This design was run with a modified .lib file in place of the original IHP SG13G2 PDK's. Gate delays, capacitances and power were changed (see the excerpt below), so these are not the results of the original IHP SG13G2. The PDK's .lef, .gds and wire RC files are unchanged.

--- config.mk ---
export PLATFORM = ihp-sg13g2
export DESIGN_NAME = rom_reader
export DESIGN_NICKNAME = d
export VERILOG_FILES = /design/src/rtl/rom_reader.sv
export SDC_FILE = /design/constraint.sdc
export NUM_CORES = 1
export LEC_CHECK = 0
export ABC_AREA = 1
export BUFFER_PORTS_ARGS = -buffer_cell sg13g2_buf_2
export CORE_MARGIN = 24
export CORE_UTILIZATION = 45
export CTS_BUF_LIST = sg13g2_buf_2 sg13g2_buf_4 sg13g2_buf_8
export CTS_CLUSTER_DIAMETER = 60
export DETAILED_ROUTE_END_ITERATION = 6
export GPL_TIMING_DRIVEN = 0
export HOLD_SLACK_MARGIN = 0.03
export LIB_FILES = /design/modified/sg13g2_stdcell_typ_1p20V_25C.lib
export PLACE_DENSITY = 0.73
export SYNTH_ARGS = -nofsm -noshare
export SYNTH_HDL_FRONTEND = slang
export SYNTH_SLANG_ARGS = --single-unit
--- constraint.sdc ---
create_clock -name i_clk -period 1.2 [get_ports i_clk]
set_input_delay 0.24 -clock i_clk [delete_from_list [all_inputs] [get_ports i_clk]]
set_output_delay 0.24 -clock i_clk [all_outputs]
set_load 0.02 [all_outputs]
--- src/rtl/rom_reader.sv ---
// rom_reader: sequencing read master for the table ROM.
// Walks LEN consecutive ROM addresses starting at BASE and presents each word
// on a valid/ready stream. It keeps a running sum of the accepted words and
// pulses o_done for one cycle once the last word has been taken.
//
// state   | meaning
// --------+------------------------------------------------------------
// S_IDLE  | waiting for i_start; outputs hold the previous sweep's results
// S_FETCH | o_addr is on the ROM bus; capture i_rom_data at the next edge
// S_HOLD  | o_dout presented with o_dout_valid until i_dout_ready
// S_DONE  | one-cycle o_done pulse, then back to S_IDLE
module rom_reader #(
   parameter int ADDR_W = 8,
   parameter int DATA_W = 4,
   parameter int BASE   = 0,
   parameter int LEN    = 8,
   parameter int SUM_W  = 12
) (
   input  logic              i_clk,
   input  logic              i_rst_n,
   input  logic              i_start,
   input  logic              i_abort,
   output logic [ADDR_W-1:0] o_addr,
   input  logic [DATA_W-1:0] i_rom_data,
   output logic [DATA_W-1:0] o_dout,
   output logic              o_dout_valid,
   input  logic              i_dout_ready,
   output logic              o_busy,
   output logic              o_done,
   output logic [SUM_W-1:0]  o_sum
);

   localparam logic [1:0] S_IDLE  = 2'd0;
   localparam logic [1:0] S_FETCH = 2'd1;
   localparam logic [1:0] S_HOLD  = 2'd2;
   localparam logic [1:0] S_DONE  = 2'd3;

   // The count is one bit wider than the address so a full 2^ADDR_W sweep fits.
   localparam logic [ADDR_W:0]   LAST_CNT  = (ADDR_W+1)'(LEN - 1);
   localparam logic [ADDR_W-1:0] BASE_ADDR = ADDR_W'(BASE);

   logic [1:0]        r_state;
   logic [1:0]        w_state_nxt;
   logic [ADDR_W-1:0] r_addr;
   logic [ADDR_W:0]   r_count;
   logic [DATA_W-1:0] r_dout;
   logic              r_dout_valid;
   logic [SUM_W-1:0]  r_sum;

   logic w_start_ok;
   logic w_abort_ok;
   logic w_accept;
   logic w_last;
   logic w_advance;

   // start only matters in IDLE; abort only matters outside IDLE, so the
   // two can never collide and start wins when both are high in IDLE.
   assign w_start_ok = (r_state == S_IDLE) && i_start;
   assign w_abort_ok = (r_state != S_IDLE) && i_abort;

   // Abort beats ready: a word that is aborted is never counted or summed.
   assign w_accept  = (r_state == S_HOLD) && i_dout_ready && !i_abort;
   assign w_last    = (r_count == LAST_CNT);
   assign w_advance = w_accept && !w_last;

   // Next-state selection; abort overrides every other transition.
   always_comb begin
      w_state_nxt = r_state;
      case (r_state)
         S_IDLE:  if (i_start) w_state_nxt = S_FETCH;
         S_FETCH: w_state_nxt = S_HOLD;
         S_HOLD:  if (i_dout_ready) w_state_nxt = w_last ? S_DONE : S_FETCH;
         S_DONE:  w_state_nxt = S_IDLE;
         default: w_state_nxt = S_IDLE;
      endcase
      if (w_abort_ok) w_state_nxt = S_IDLE;
   end

   // State register.
   always_ff @(posedge i_clk) begin
      if (!i_rst_n) r_state <= S_IDLE;
      else          r_state <= w_state_nxt;
   end

   // ROM address: loaded with BASE at start, wraps naturally at 2^ADDR_W.
   always_ff @(posedge i_clk) begin
      if (!i_rst_n)        r_addr <= '0;
      else if (w_start_ok) r_addr <= BASE_ADDR;
      else if (w_advance)  r_addr <= r_addr + ADDR_W'(1);
   end

   // Index of the word currently being fetched or presented.
   always_ff @(posedge i_clk) begin
      if (!i_rst_n)        r_count <= '0;
      else if (w_start_ok) r_count <= '0;
      else if (w_advance)  r_count <= r_count + (ADDR_W+1)'(1);
   end

   // Output word: captured from the combinational ROM during FETCH.
   always_ff @(posedge i_clk) begin
      if (!i_rst_n)                                r_dout <= '0;
      else if ((r_state == S_FETCH) && !i_abort)   r_dout <= i_rom_data;
   end

   // Valid flag: raised when a word is captured, dropped on accept or abort.
   always_ff @(posedge i_clk) begin
      if (!i_rst_n)                     r_dout_valid <= 1'b0;
      else if (w_abort_ok)              r_dout_valid <= 1'b0;
      else if (r_state == S_FETCH)      r_dout_valid <= 1'b1;
      else if (w_accept)                r_dout_valid <= 1'b0;
   end

   // Running sum, modulo 2^SUM_W; cleared only by an accepted start.
   always_ff @(posedge i_clk) begin
      if (!i_rst_n)        r_sum <= '0;
      else if (w_start_ok) r_sum <= '0;
      else if (w_accept)   r_sum <= r_sum + SUM_W'(r_dout);
   end

   assign o_addr       = r_addr;
   assign o_dout       = r_dout;
   assign o_dout_valid = r_dout_valid;
   assign o_sum        = r_sum;
   assign o_busy       = (r_state != S_IDLE);
   assign o_done       = (r_state == S_DONE);

endmodule

--- ihp-sg13g2_excerpts/config.mk ---
# From ihp-sg13g2/config.mk (excerpt)
# A value set with ?= is a default, which the design's own settings replace.
export DONT_USE_CELLS += \
sg13g2_lgcp_1 \
sg13g2_sighold \
sg13g2_slgcp_1 \
sg13g2_dfrbp_2
export IO_PLACER_V ?= Metal2
export IO_PLACER_H ?= Metal3
export CORE_MARGIN ?= 17.5
export PLACE_DENSITY ?= 0.65
export MIN_ROUTING_LAYER    ?= Metal2
export MAX_ROUTING_LAYER    ?= Metal5
--- ihp-sg13g2_excerpts/tech.lef ---
# From ihp-sg13g2/lef/sg13g2_tech.lef (excerpt)
LAYER Metal2
  TYPE ROUTING ;
  DIRECTION VERTICAL ;
  PITCH 0.48 ;
  WIDTH 0.20 ;
END Metal2
LAYER Metal3
  TYPE ROUTING ;
  DIRECTION HORIZONTAL ;
  PITCH 0.42 ;
  WIDTH 0.20 ;
END Metal3
LAYER Metal4
  TYPE ROUTING ;
  DIRECTION VERTICAL ;
  PITCH 0.48 ;
  WIDTH 0.20 ;
END Metal4
LAYER Metal5
  TYPE ROUTING ;
  DIRECTION HORIZONTAL ;
  PITCH 0.42 ;
  WIDTH 0.20 ;
END Metal5
# From ihp-sg13g2/lef/sg13g2_stdcell.lef (excerpt)
SITE CoreSite
  CLASS CORE ;
  SIZE 0.48 BY 3.78 ;
END CoreSite
--- ihp-sg13g2_excerpts/setRC.tcl ---
# From ihp-sg13g2/setRC.tcl (excerpt)
# Resistance in kohm and capacitance in pF, per um of wire. Final timing uses extracted values instead.
set_layer_rc -layer Metal2 -resistance 2.53519E-03 -capacitance 1.69121E-04
set_layer_rc -layer Metal3 -resistance 1.54329E-03 -capacitance 1.82832E-04
set_layer_rc -layer Metal4 -resistance 6.31424E-04 -capacitance 1.66454E-04
set_layer_rc -layer Metal5 -resistance 6.84051E-04 -capacitance 8.57431E-05
set_wire_rc -signal -resistance 2.07259E-03 -capacitance 1.73072E-04
set_wire_rc -clock -resistance 2.48603E-03 -capacitance 1.44812E-04
--- ihp-sg13g2_excerpts/modified/cells.lib ---
/* modified .lib: these are not the original PDK's values */
/* Excerpt of the modified library that the flow read. It holds, for a selection of cell families,
   the type with the most instances after synthesis of run 1. It also covers part of the worst setup
   path after synthesis of run 1. Some of that path's arcs have their delay table, with only the
   index points near the path's slews and loads. Further tables are examples, with their first few
   index points only. Other cells, attributes and tables are omitted. */
/* /design/modified/sg13g2_stdcell_typ_1p20V_25C.lib (modified) */
library (sg13g2_stdcell_typ_1p20V_25C) {
  delay_model : table_lookup;
  capacitive_load_unit (1,pf);
  leakage_power_unit : "1pW";
  time_unit : "1ns";
  voltage_unit : "1V";
  nom_voltage : 1.2;
  power_lut_template (POWER_7x7ds1) {
    variable_1 : input_transition_time;
    variable_2 : total_output_net_capacitance;
  }
  lu_table_template (TIMING_DELAY_7x7ds1) {
    variable_1 : input_net_transition;
    variable_2 : total_output_net_capacitance;
  }
  power_lut_template (passive_POWER_7x1ds1) {
    variable_1 : input_transition_time;
  }
  cell (sg13g2_a21oi_1) {
    area : 9.072;
    cell_leakage_power : 84.713;
    pin (Y) {
      direction : "output";
      function : "!((A1*A2)+B1)";
      max_capacitance : 0.3;
      timing () {
        related_pin : "A1";
        timing_sense : negative_unate;
        timing_type : combinational;
        cell_rise (TIMING_DELAY_7x7ds1) {
          index_1 ("0.0186, 0.0966");
          index_2 ("0.001, 0.0234, 0.039");
          values ( \
            "0.0464411, 0.176916, 0.266049", \
            "0.0719213, 0.20905, 0.298603" \
          );
        }
      }
    }
    pin (A1) {
      direction : "input";
      capacitance : 0.00343587;
    }
    pin (A2) {
      direction : "input";
      capacitance : 0.00347642;
    }
    pin (B1) {
      direction : "input";
      capacitance : 0.00328125;
    }
  }
  cell (sg13g2_and2_1) {
    area : 9.072;
    cell_leakage_power : 152.747;
    pin (X) {
      direction : "output";
      function : "(A*B)";
      max_capacitance : 0.3;
      timing () {
        related_pin : "A";
        timing_sense : positive_unate;
        timing_type : combinational;
        cell_rise (TIMING_DELAY_7x7ds1) {
          index_1 ("0.0186, 0.0966, 0.174");
          index_2 ("0.001, 0.0234");
          values ( \
            "0.0556899, 0.113469", \
            "0.0827292, 0.141326", \
            "0.100473, 0.159764" \
          );
        }
      }
    }
    pin (A) {
      direction : "input";
      capacitance : 0.00310192;
    }
    pin (B) {
      direction : "input";
      capacitance : 0.00309407;
    }
  }
  cell (sg13g2_buf_1) {
    area : 7.2576;
    cell_leakage_power : 81.6346;
    pin (X) {
      direction : "output";
      function : "A";
      max_capacitance : 0.3;
      timing () {
        related_pin : "A";
        timing_sense : positive_unate;
        timing_type : combinational;
        cell_rise (TIMING_DELAY_7x7ds1) {
          index_1 ("0.0186, 0.0966");
          index_2 ("0.001, 0.0234");
          values ( \
            "0.0268385, 0.0622701", \
            "0.0448061, 0.0805831" \
          );
        }
      }
    }
    pin (A) {
      direction : "input";
      capacitance : 0.002535;
    }
  }
  cell (sg13g2_dfrbpq_1) {
    area : 48.9888;
    cell_leakage_power : 393.097;
    pin (Q) {
      direction : "output";
      function : "IQ";
      max_capacitance : 0.3;
      timing () {
        related_pin : "CLK";
        timing_sense : non_unate;
        timing_type : rising_edge;
        cell_rise (TIMING_DELAY_7x7ds1) {
          index_1 ("0.0186, 0.0966, 0.174");
          index_2 ("0.001, 0.0234");
          values ( \
            "0.139118, 0.197185", \
            "0.172556, 0.231135", \
            "0.195401, 0.253873" \
          );
        }
      }
    }
    pin (CLK) {
      direction : "input";
      capacitance : 0.0026035;
      internal_power () {
        rise_power (passive_POWER_7x1ds1) {
          index_1 ("0.0186, 0.0966, 0.174");
          values ( \
            "0.013919, 0.0134322, 0.0134655" \
          );
        }
      }
    }
    pin (D) {
      direction : "input";
      capacitance : 0.00133444;
    }
    pin (RESET_B) {
      direction : "input";
      capacitance : 0.00478146;
    }
    ff (IQ,IQN) {
      clear : "RESET_B'";
      clocked_on : "CLK";
      next_state : "D";
    }
  }
  cell (sg13g2_inv_1) {
    area : 5.4432;
    cell_leakage_power : 66.1534;
    pin (Y) {
      direction : "output";
      function : "!(A)";
      max_capacitance : 0.3;
      timing () {
        related_pin : "A";
        timing_sense : negative_unate;
        timing_type : combinational;
        cell_fall (TIMING_DELAY_7x7ds1) {
          index_1 ("0.0186, 0.0966");
          index_2 ("0.001, 0.0234");
          values ( \
            "0.0109361, 0.0396815", \
            "0.0218263, 0.0648175" \
          );
        }
      }
      internal_power () {
        related_pin : "A";
        rise_power (POWER_7x7ds1) {
          index_1 ("0.0186, 0.0966");
          index_2 ("0.001, 0.0234, 0.039");
          values ( \
            "0.00235347, 0.00302642, 0.00301717", \
            "0.00235278, 0.00265182, 0.00277064" \
          );
        }
      }
    }
    pin (A) {
      direction : "input";
      capacitance : 0.00341227;
    }
  }
  cell (sg13g2_nand2_1) {
    area : 7.2576;
    cell_leakage_power : 79.6207;
    pin (Y) {
      direction : "output";
      function : "!(A*B)";
      max_capacitance : 0.3;
    }
    pin (A) {
      direction : "input";
      capacitance : 0.00253962;
    }
    pin (B) {
      direction : "input";
      capacitance : 0.00262075;
    }
  }
  cell (sg13g2_nand2_2) {
    area : 10.8864;
    pin (Y) {
      direction : "output";
      function : "!(A*B)";
      max_capacitance : 0.6;
      timing () {
        related_pin : "A";
        timing_sense : negative_unate;
        timing_type : combinational;
        cell_fall (TIMING_DELAY_7x7ds1) {
          index_1 ("0.0186, 0.0966");
          index_2 ("0.001, 0.0468");
          values ( \
            "0.0274814, 0.127202", \
            "0.0481776, 0.168186" \
          );
        }
      }
    }
    pin (A) {
      direction : "input";
      capacitance : 0.00492063;
    }
    pin (B) {
      direction : "input";
      capacitance : 0.00502755;
    }
  }
  cell (sg13g2_nor2_1) {
    area : 7.2576;
    cell_leakage_power : 82.0943;
    pin (Y) {
      direction : "output";
      function : "!(A+B)";
      max_capacitance : 0.3;
      internal_power () {
        related_pin : "B";
        rise_power (POWER_7x7ds1) {
          index_1 ("0.0186, 0.0966");
          index_2 ("0.001, 0.0234");
          values ( \
            "0.00322055, 0.00382292", \
            "0.00310027, 0.00345773" \
          );
        }
      }
    }
    pin (A) {
      direction : "input";
      capacitance : 0.00249336;
    }
    pin (B) {
      direction : "input";
      capacitance : 0.00239363;
    }
  }
  cell (sg13g2_nor3_2) {
    area : 16.3296;
    pin (Y) {
      direction : "output";
      function : "!(A+B+C)";
      max_capacitance : 0.6;
      timing () {
        related_pin : "C";
        timing_sense : negative_unate;
        timing_type : combinational;
        cell_fall (TIMING_DELAY_7x7ds1) {
          index_1 ("0.0186, 0.0966, 0.174");
          index_2 ("0.001, 0.0468");
          values ( \
            "0.0144644, 0.0495256", \
            "0.0286377, 0.0801643", \
            "0.0358978, 0.10309" \
          );
        }
      }
    }
    pin (A) {
      direction : "input";
      capacitance : 0.00472295;
    }
    pin (B) {
      direction : "input";
      capacitance : 0.00471648;
    }
    pin (C) {
      direction : "input";
      capacitance : 0.00456892;
    }
  }
  cell (sg13g2_o21ai_1) {
    area : 9.072;
    cell_leakage_power : 105.111;
    pin (Y) {
      direction : "output";
      function : "!((A1+A2)*B1)";
      max_capacitance : 0.3;
      timing () {
        related_pin : "A1";
        timing_sense : negative_unate;
        timing_type : combinational;
        cell_rise (TIMING_DELAY_7x7ds1) {
          index_1 ("0.0186, 0.0966, 0.174");
          index_2 ("0.001, 0.0234");
          values ( \
            "0.0360944, 0.120759", \
            "0.0514881, 0.138257", \
            "0.0614974, 0.153233" \
          );
        }
      }
    }
    pin (A1) {
      direction : "input";
      capacitance : 0.00289953;
    }
    pin (A2) {
      direction : "input";
      capacitance : 0.00287292;
    }
    pin (B1) {
      direction : "input";
      capacitance : 0.00276028;
    }
  }
  cell (sg13g2_tiehi) {
    area : 7.2576;
    cell_leakage_power : 41.2269;
    pin (L_HI) {
      direction : "output";
      function : "1";
    }
  }
  cell (sg13g2_xnor2_1) {
    area : 14.5152;
    cell_leakage_power : 159.709;
    pin (Y) {
      direction : "output";
      function : "!(A^B)";
      max_capacitance : 0.3;
      timing () {
        related_pin : "A";
        timing_sense : non_unate;
        timing_type : combinational;
        cell_rise (TIMING_DELAY_7x7ds1) {
          index_1 ("0.0186, 0.0966, 0.174");
          index_2 ("0.001, 0.0234");
          values ( \
            "0.0478686, 0.164045", \
            "0.0721053, 0.192353", \
            "0.0871615, 0.216803" \
          );
        }
      }
    }
    pin (A) {
      direction : "input";
      capacitance : 0.00528448;
    }
    pin (B) {
      direction : "input";
      capacitance : 0.00478301;
    }
  }
}
Results with the modified .lib:
# [Use of the excerpt's cells after synthesis of run 1]
[synth_cell_usage] lib_cell="nor2_1" n=40 total_area_um2=290.3
[synth_cell_usage] lib_cell="inv_1" n=37 total_area_um2=201.4
[synth_cell_usage] lib_cell="dfrbpq_1" n=36 total_area_um2=1763.6
[synth_cell_usage] lib_cell="o21ai_1" n=17 total_area_um2=154.2
[synth_cell_usage] lib_cell="a21oi_1" n=16 total_area_um2=145.2
[synth_cell_usage] lib_cell="nand2_1" n=7 total_area_um2=50.8
[synth_cell_usage] lib_cell="xnor2_1" n=6 total_area_um2=87.1
[synth_cell_usage] lib_cell="nor3_2" n=4 total_area_um2=65.3
[synth_cell_usage] lib_cell="and2_1" n=4 total_area_um2=36.3
[synth_cell_usage] lib_cell="nand2_2" n=3 total_area_um2=32.7
[synth_cell_usage] lib_cell="buf_1" n=3 total_area_um2=21.8
[synth_cell_usage] lib_cell="tiehi" n=1 total_area_um2=7.3
[synth_cell_usage] lib_cell="other types (13)" n=48 total_area_um2=500.7
[synth_cell_usage] lib_cell="all cells" n=222 total_area_um2=3356.6

# [Slew, load and delay along the worst setup path after synthesis of run 1]
# No wires, ideal clock.
[synth_launch] kind="in2reg" input_arrival_ns=0.2400
[synth_path_arcs] lib_cell="inv_1" arc="A -> Y" edge_in_out="rise -> fall" in_slew_ns=0.0000 fanout=2 output_load_pF=0.0075 cell_delay_ns=0.0157
[synth_path_arcs] lib_cell="nor3_2" arc="B -> Y" edge_in_out="fall -> rise" in_slew_ns=0.0142 fanout=10 output_load_pF=0.0355 cell_delay_ns=0.1434
[synth_path_arcs] lib_cell="inv_2" arc="A -> Y" edge_in_out="rise -> fall" in_slew_ns=0.1669 fanout=3 output_load_pF=0.0106 cell_delay_ns=0.0354
[synth_path_arcs] lib_cell="nor2_2" arc="A -> Y" edge_in_out="fall -> rise" in_slew_ns=0.0255 fanout=4 output_load_pF=0.0165 cell_delay_ns=0.0581
[synth_path_arcs] lib_cell="inv_2" arc="A -> Y" edge_in_out="rise -> fall" in_slew_ns=0.0567 fanout=5 output_load_pF=0.0164 cell_delay_ns=0.0267
[synth_path_arcs] lib_cell="nor3_2" arc="C -> Y" edge_in_out="fall -> rise" in_slew_ns=0.0204 fanout=3 output_load_pF=0.0099 cell_delay_ns=0.0576
[synth_path_arcs] lib_cell="nand2_2" arc="A -> Y" edge_in_out="rise -> fall" in_slew_ns=0.0648 fanout=2 output_load_pF=0.0078 cell_delay_ns=0.0564
[synth_path_arcs] lib_cell="nor2_2" arc="B -> Y" edge_in_out="fall -> rise" in_slew_ns=0.0458 fanout=3 output_load_pF=0.0084 cell_delay_ns=0.0411
[synth_path_arcs] lib_cell="inv_1" arc="A -> Y" edge_in_out="rise -> fall" in_slew_ns=0.0375 fanout=1 output_load_pF=0.0045 cell_delay_ns=0.0186
[synth_path_arcs] lib_cell="nor2_2" arc="B -> Y" edge_in_out="fall -> rise" in_slew_ns=0.0132 fanout=3 output_load_pF=0.0080 cell_delay_ns=0.0334
[synth_path_arcs] lib_cell="and2_1" arc="A -> X" edge_in_out="rise -> rise" in_slew_ns=0.0334 fanout=1 output_load_pF=0.0047 cell_delay_ns=0.0704
[synth_path_arcs] lib_cell="nor3_2" arc="C -> Y" edge_in_out="rise -> fall" in_slew_ns=0.0294 fanout=1 output_load_pF=0.0013 cell_delay_ns=0.0167
[synth_path_end] t_arrival_ns=0.8136 required_time_ns=1.0960 setup_slack_ns=0.2824

Results with the modified .lib:
==> flow_metrics.env, run 1 <==
export IMPL_status="finished, final reports clean"
export IMPL_arrival_ns=1.04
export IMPL_drv_slew=0
export IMPL_register_area_um2=1760
export IMPL_grt_pass1_vias=1544
export IMPL_io_buffer_count=35
export IMPL_grt_overflow_total=0
export IMPL_fmax_mhz=975
export IMPL_start_util=0.470
export IMPL_drive_gt1_frac=0.217
export IMPL_clk_latency_ns=0.12
export IMPL_numClockSinks=36
export IMPL_clockPowerShare=0.246
export IMPL_setup_viol=0
export IMPL_crit_fanout=8
export IMPL_cp_required_ns=1.21
export IMPL_hp_class="primary input to flip-flop"
export IMPL_synth_top_area_frac=0.525
export IMPL_cap_violations=0
export IMPL_finalHoldViolations=0
export IMPL_rsz0062_at_grt="false"
export IMPL_cts_setup_buffers=0
export IMPL_drt_iter0_drc=69
export IMPL_pre_cts_ws_ns=0.124
export IMPL_taps=0
export IMPL_multi_input_area_um2=1340
export IMPL_fill_cells=422
export IMPL_routed_via_count=1500
export IMPL_grt_antenna_before_repair=0
export IMPL_cts_hold_repair_buffers=0
export IMPL_internal_power_mw=2.55
export IMPL_slew_headroom=0.855
export IMPL_cts_root_buf="buf_4"
export IMPL_finalCritPeriodShare=0.855
export IMPL_yosys_top_cells_area="dfrbpq_1 53%, nor2_1 8.6%, inv_1 6.0%"
export IMPL_dr_wl_metal3_mm=2.34
export IMPL_p_leak_nw=146
export IMPL_via_per_inst=4.85
export IMPL_seqPwrFrac=0.713
export IMPL_drt_wirelength_per_cell_um=18.8
export IMPL_hpwlAfterDp_mm=4.66
export IMPL_crit_path_end_kind="flip-flop"
export IMPL_numCtsBuffers=9
export IMPL_drv_fanout=0
export IMPL_ys_warn_count=1
export IMPL_ys_flop_type="dfrbpq_1"
export IMPL_die_area_um2=18100
export IMPL_synth_most_common_cell="nor2_1"
export IMPL_post_cts_resized=0
export IMPL_yosysTopAreaCell="dfrbpq_1"
export IMPL_dr_wl_metal4_um=20
export IMPL_p_per_area_nw_per_um2=711
export IMPL_peakVddDrop_uv=5060
export IMPL_ant_nets=0
export IMPL_syn_avg_cell_area_um2=15.1
export IMPL_grt_use_total=0.0467
export IMPL_core_area_um2=7150
export IMPL_startpoint_type="flip-flop"
export IMPL_ys_top_cells_by_count="40 x nor2_1, 37 x inv_1, 36 x dfrbpq_1"
export IMPL_fin_crit_ns=1.03
export IMPL_drc=0
export IMPL_grt_pass1_wl_mm=9.19
export IMPL_cts_tree="done"
export IMPL_nNetsFinal=316
export IMPL_cts_buffer_depth=2
export IMPL_yosysSeqAreaShare=0.525
export IMPL_synth_seq_cells=36
export IMPL_path_class="flip-flop to flip-flop"
export IMPL_clk_pin_slew_ns=0.02
export IMPL_net_switching_power_mw=0.379
export IMPL_finalClockSkew_ns=0.00327
export IMPL_power_frac_comb=0.041
export IMPL_gp_congestion=0.481
export IMPL_metal2_length_mm=3.45
export IMPL_htree_num_levels=3
export IMPL_regToRegSetupSlack_ns=0.17
export IMPL_die_h_um=134
export IMPL_rows=22
export IMPL_synth_cell_type_count=25
export IMPL_wl_mm=5.81
export IMPL_io_pins=36
export IMPL_fin_ws_ns=0.174
export IMPL_synthCells=222
export IMPL_worstMarginPinSlew_ns=0.363
export IMPL_switching_share=0.129
export IMPL_grt_max_degree=9
export IMPL_netlist_area_um2=3360
export IMPL_final_setup_tns_ns=0
export IMPL_first_pass_iters=4
export IMPL_n_antenna_cell=0
export IMPL_die_x_um=134
export IMPL_synthToLayoutAreaGrowth_pct=22.9
==> layout by cell type (no fill, tap or decap) <==
cell type,instances
a21o_1,1
a21oi_1,16
a22oi_1,1
and2_1,4
and3_1,1
buf_1,7
buf_2,39
buf_4,9
dfrbpq_1,36
inv_1,37
inv_2,3
nand2_1,7
nand2_2,3
nand3_1,1
nand4_1,1
nor2_1,40
nor2_2,6
nor2b_1,6
nor2b_2,1
nor3_1,20
nor3_2,4
nor4_1,2
nor4_2,2
o21ai_1,17
tiehi,36
xnor2_1,6
xor2_1,3
==> final timing paths <==
kind                                               from                 endpoint  cells after the start
worst max-delay path            r_state[1]$_SDFFE_PP0P_   o_sum[10]$_SDFFE_PP0P_                     13
worst min-delay path                      i_rom_data[2]   o_dout[2]$_SDFFE_PN0P_                      3
worst max register to register  r_state[1]$_SDFFE_PP0P_   o_sum[10]$_SDFFE_PP0P_                     13
worst min register to register  r_count[3]$_SDFFE_PP0P_  r_count[3]$_SDFFE_PP0P_                      2
==> critical path, stage by stage (launching register included) <==
cell and delay (ns):
dfrbpq_1 0.17, inv_2 0.02, nor2_2 0.04, inv_1 0.02
nor3_2 0.08, buf_1 0.11, inv_2 0.03, nor2_1 0.03
o21ai_1 0.05, nor4_2 0.13, nand2_2 0.10, nor2_1 0.07
o21ai_1 0.03, nor2_1 0.04
==> power groups by stage <==
stage | sequential, mW | clock [mW] | combinational, mW
2_1_floorplan | 2.11 | 0 | 0.0645
3_3_place_gp | 2.10 | 0 | 0.113
3_5_place_dp | 2.10 | 0 | 0.121
4_1_cts | 2.09 | 0.732 | 0.121
5_1_grt | 2.09 | 0.787 | 0.134
6_report | 2.09 | 0.723 | 0.120
==> stage by stage <==
| stage | instances | instance area, µm² | power [mW] | hold WS (ns) | util |
|---|---|---|---|---|---|
| after floorplan | 257 | 3610 | 2.17 | 0.230 | - |
| after global placement | 292 | 3930 | 2.22 | 0.241 | 0.550 |
| after detailed placement | 296 | 3960 | 2.23 | 0.242 | 0.554 |
| after CTS | 309 | 4120 | 2.94 | 0.237 | 0.577 |
| after global routing | 309 | 4120 | 3.01 | 0.238 | 0.577 |
| final | 309 | 4120 | 2.93 | 0.238 | 0.577 |
==> registers in the layout (all words and copies together), names as in the netlist <==
name          flops
o_addr            8
o_dout            4
o_dout_valid      1
o_sum            12
r_state           2
r_count           9
==> layout make-up <==
type                       count  share of cell area
buffer                         3             0.00528
clock buffer                  13              0.0405
inverter                      40              0.0541
multi-input combinational    142               0.325
sequential                    36               0.428
tie                           36              0.0634
timing repair buffer          39              0.0840
==> metal layers <==
layer   part of all wire  vias up  track usage
Metal5                 0        -            0
Metal4            0.0034        0            0
Metal3              0.40        6       0.0660
Metal2              0.59      616        0.128
Metal1                 -      878            -
==> kinds of logic (layout without fill, tap and decap cells) <==
family / Yosys count / in the layout / share of synthesized area
flip-flops: 36 / 36 / 0.525
buffers and inverters: 43 / 95 / 0.0730
AND/OR/NAND/NOR: 98 / 98 / 0.264
other: 1 / 36 / 0.00216
XOR/XNOR: 9 / 9 / 0.0389
AO/OA/AOI/OAI: 35 / 35 / 0.0962
Power figures use the tool's default switching activity.
==> inputs of run 2 (changes only) <==
- MAX_ROUTING_LAYER: unset -> Metal4
Results with the modified .lib:
==> flow_metrics.env, run 2 (synthesis gave the netlist of run 1 again) <==
export IMPL_status="finished, final reports clean"
export IMPL_final_cell_mix="40 x nor2_1, 39 x buf_2, 37 x inv_1"
export IMPL_multi_input_area_um2=1340
export IMPL_numCtsBuffers=9
export IMPL_grt_pass1_vias=1557
export IMPL_clk_pin_slew_ns=0.02
export IMPL_holdPathEnd="o_dout[2]$_SDFFE_PN0P_"
export IMPL_hold_depth=3
export IMPL_wl_mm=5.81
export IMPL_drc=0
export IMPL_grt_use_total=0.0644
export IMPL_cts_hold_repair_buffers=0
export IMPL_r2r_start="r_state[1]$_SDFFE_PP0P_"
export IMPL_p_leak_nw=146
export IMPL_dr_wl_metal3_mm=2.34
export IMPL_hold_path_startpoint="i_rom_data[2]"
export IMPL_taps=0
export IMPL_final_setup_tns_ns=0
export IMPL_pre_cts_ws_ns=0.124
export IMPL_nNetsFinal=316
export IMPL_post_cts_resized=0
export IMPL_die_x_um=134
export IMPL_path_class="flip-flop to flip-flop"
export IMPL_synthToLayoutAreaGrowth_pct=22.9
export IMPL_finalCritPeriodShare=0.854
export IMPL_critPathBufInv=4
export IMPL_cts_tree="done"
export IMPL_fin_ws_ns=0.175
export IMPL_cap_violations=0
export IMPL_hpwlAfterDp_mm=4.66
export IMPL_layout_commonest_cell="nor2_1"
export IMPL_cpPeakStageDelay_ns=0.17
export IMPL_total_power_mw=2.93
export IMPL_cts_setup_buffers=0
export IMPL_power_frac_comb=0.041
export IMPL_slew_headroom=0.852
export IMPL_die_h_um=134
export IMPL_cts_root_buf="buf_4"
export IMPL_internal_power_mw=2.55
export IMPL_arrival_ns=1.03
export IMPL_setup_viol=0
export IMPL_worstMarginPinSlew_ns=0.372
export IMPL_seqPwrFrac=0.713
export IMPL_cts_buffer_depth=2
export IMPL_grt_overflow_total=0
export IMPL_register_area_um2=1760
export IMPL_n_antenna_cell=0
export IMPL_crit_fanout=8
export IMPL_grt_antenna_before_repair=0
export IMPL_cp_required_ns=1.21
export IMPL_rows=22
export IMPL_switching_share=0.128
export IMPL_rsz0062_at_grt="false"
export IMPL_crit_path_end_kind="flip-flop"
export IMPL_peakVddDrop_uv=5070
export IMPL_critPathSlowestCell="dfrbpq_1"
export IMPL_rr_worst_depth=13
export IMPL_r2r_end="o_sum[10]$_SDFFE_PP0P_"
export IMPL_cpLargestDelayFamily="simple AND/OR/NAND/NOR gates"
export IMPL_drive_gt1_frac=0.217
export IMPL_metal2_length_mm=3.42
export IMPL_finalHoldViolations=0
export IMPL_routed_via_count=1502
export IMPL_drv_fanout=0
export IMPL_clk_latency_ns=0.11
export IMPL_drt_wirelength_per_cell_um=18.8
export IMPL_startpoint_type="flip-flop"
export IMPL_largest_register_ffs=12
export IMPL_grt_max_degree=9
export IMPL_cp_common_cell="nor2_1"
export IMPL_gp_congestion=0.591
export IMPL_grt_pass1_wl_mm=9.21
export IMPL_die_area_um2=18100
export IMPL_drt_iter0_drc=59
export IMPL_dr_wl_metal4_um=48
export IMPL_fin_crit_ns=1.02
export IMPL_p_per_area_nw_per_um2=711
export IMPL_first_pass_iters=4
export IMPL_hp_class="primary input to flip-flop"
export IMPL_via_per_inst=4.86
export IMPL_finalClockSkew_ns=0.00340
export IMPL_fin_hold_ws_ns=0.240
export IMPL_io_pins=36
export IMPL_clockPowerShare=0.246
export IMPL_io_buffer_count=35
export IMPL_path_cells="inv_2, nor2_2, inv_1, nor3_2, buf_1, inv_2, nor2_1, o21ai_1, nor4_2, nand2_2, nor2_1, o21ai_1, nor2_1"
export IMPL_fmax_mhz=976
export IMPL_start_util=0.470
export IMPL_core_area_um2=7150
export IMPL_numClockSinks=36
export IMPL_net_switching_power_mw=0.377
export IMPL_drv_slew=0
export IMPL_ant_nets=0
export IMPL_htree_num_levels=3
export IMPL_fill_cells=422
export IMPL_regToRegSetupSlack_ns=0.18
==> run 2: cell counts in the layout (fill, tap and decap cells not counted) <==
Identical to the previous run, type by type.
==> run 2: final cells by class <==
| type | count | share of cell area |
|---|---|---|
| plain buffers | 3 | 0.00528 |
| clock buffers | 13 | 0.0405 |
| inverters | 40 | 0.0541 |
| multi-input cells | 142 | 0.325 |
| flip-flops and latches | 36 | 0.428 |
| tie cells | 36 | 0.0634 |
| repair buffers | 39 | 0.0840 |
==> run 2: stage by stage <==
step / util / instance area (µm²) / instances
floorplan: - / 3610 / 257
global placement: 0.550 / 3930 / 292
detailed placement: 0.554 / 3960 / 296
CTS: 0.577 / 4120 / 309
global route: 0.577 / 4120 / 309
finish: 0.577 / 4120 / 309
==> run 2: tightest hold or removal path: stages <==
cell	delay (ns)
buf_2	0.03
inv_1	0.02
a21oi_1	0.04
==> run 2: power groups by stage <==
stage / combinational (mW) / sequential (mW) / clock, mW
after floorplan: 0.0645 / 2.11 / 0
after global placement: 0.113 / 2.10 / 0
after detailed placement: 0.121 / 2.10 / 0
after CTS: 0.121 / 2.09 / 0.732
after global routing: 0.134 / 2.09 / 0.786
final: 0.120 / 2.09 / 0.721
==> run 2: how the worst max path moves through the flow <==
| stage | slack (ns) | start | depth (start not counted) | endpoint |
|---|---|---|---|---|
| floorplan | 0.28 | i_dout_ready | 12 | o_addr[5]$_SDFFE_PP0P_ |
| global route | 0.05 | r_state[1]$_SDFFE_PP0P_ | 13 | o_sum[10]$_SDFFE_PP0P_ |
| CTS | 0.16 | r_state[1]$_SDFFE_PP0P_ | 13 | o_sum[10]$_SDFFE_PP0P_ |
| global placement | 0.12 | i_dout_ready | 11 | o_sum[10]$_SDFFE_PP0P_ |
| detailed placement | 0.12 | i_dout_ready | 12 | o_sum[10]$_SDFFE_PP0P_ |
| finish | 0.18 | r_state[1]$_SDFFE_PP0P_ | 13 | o_sum[10]$_SDFFE_PP0P_ |
==> run 2: routing by layer <==
layer   share of wire  track usage  vias to the layer above
Metal4         0.0083            0                        0
Metal3           0.40       0.0672                       12
Metal1              -            -                      876
Metal2           0.59        0.125                      614
Metal5              0            -                        -
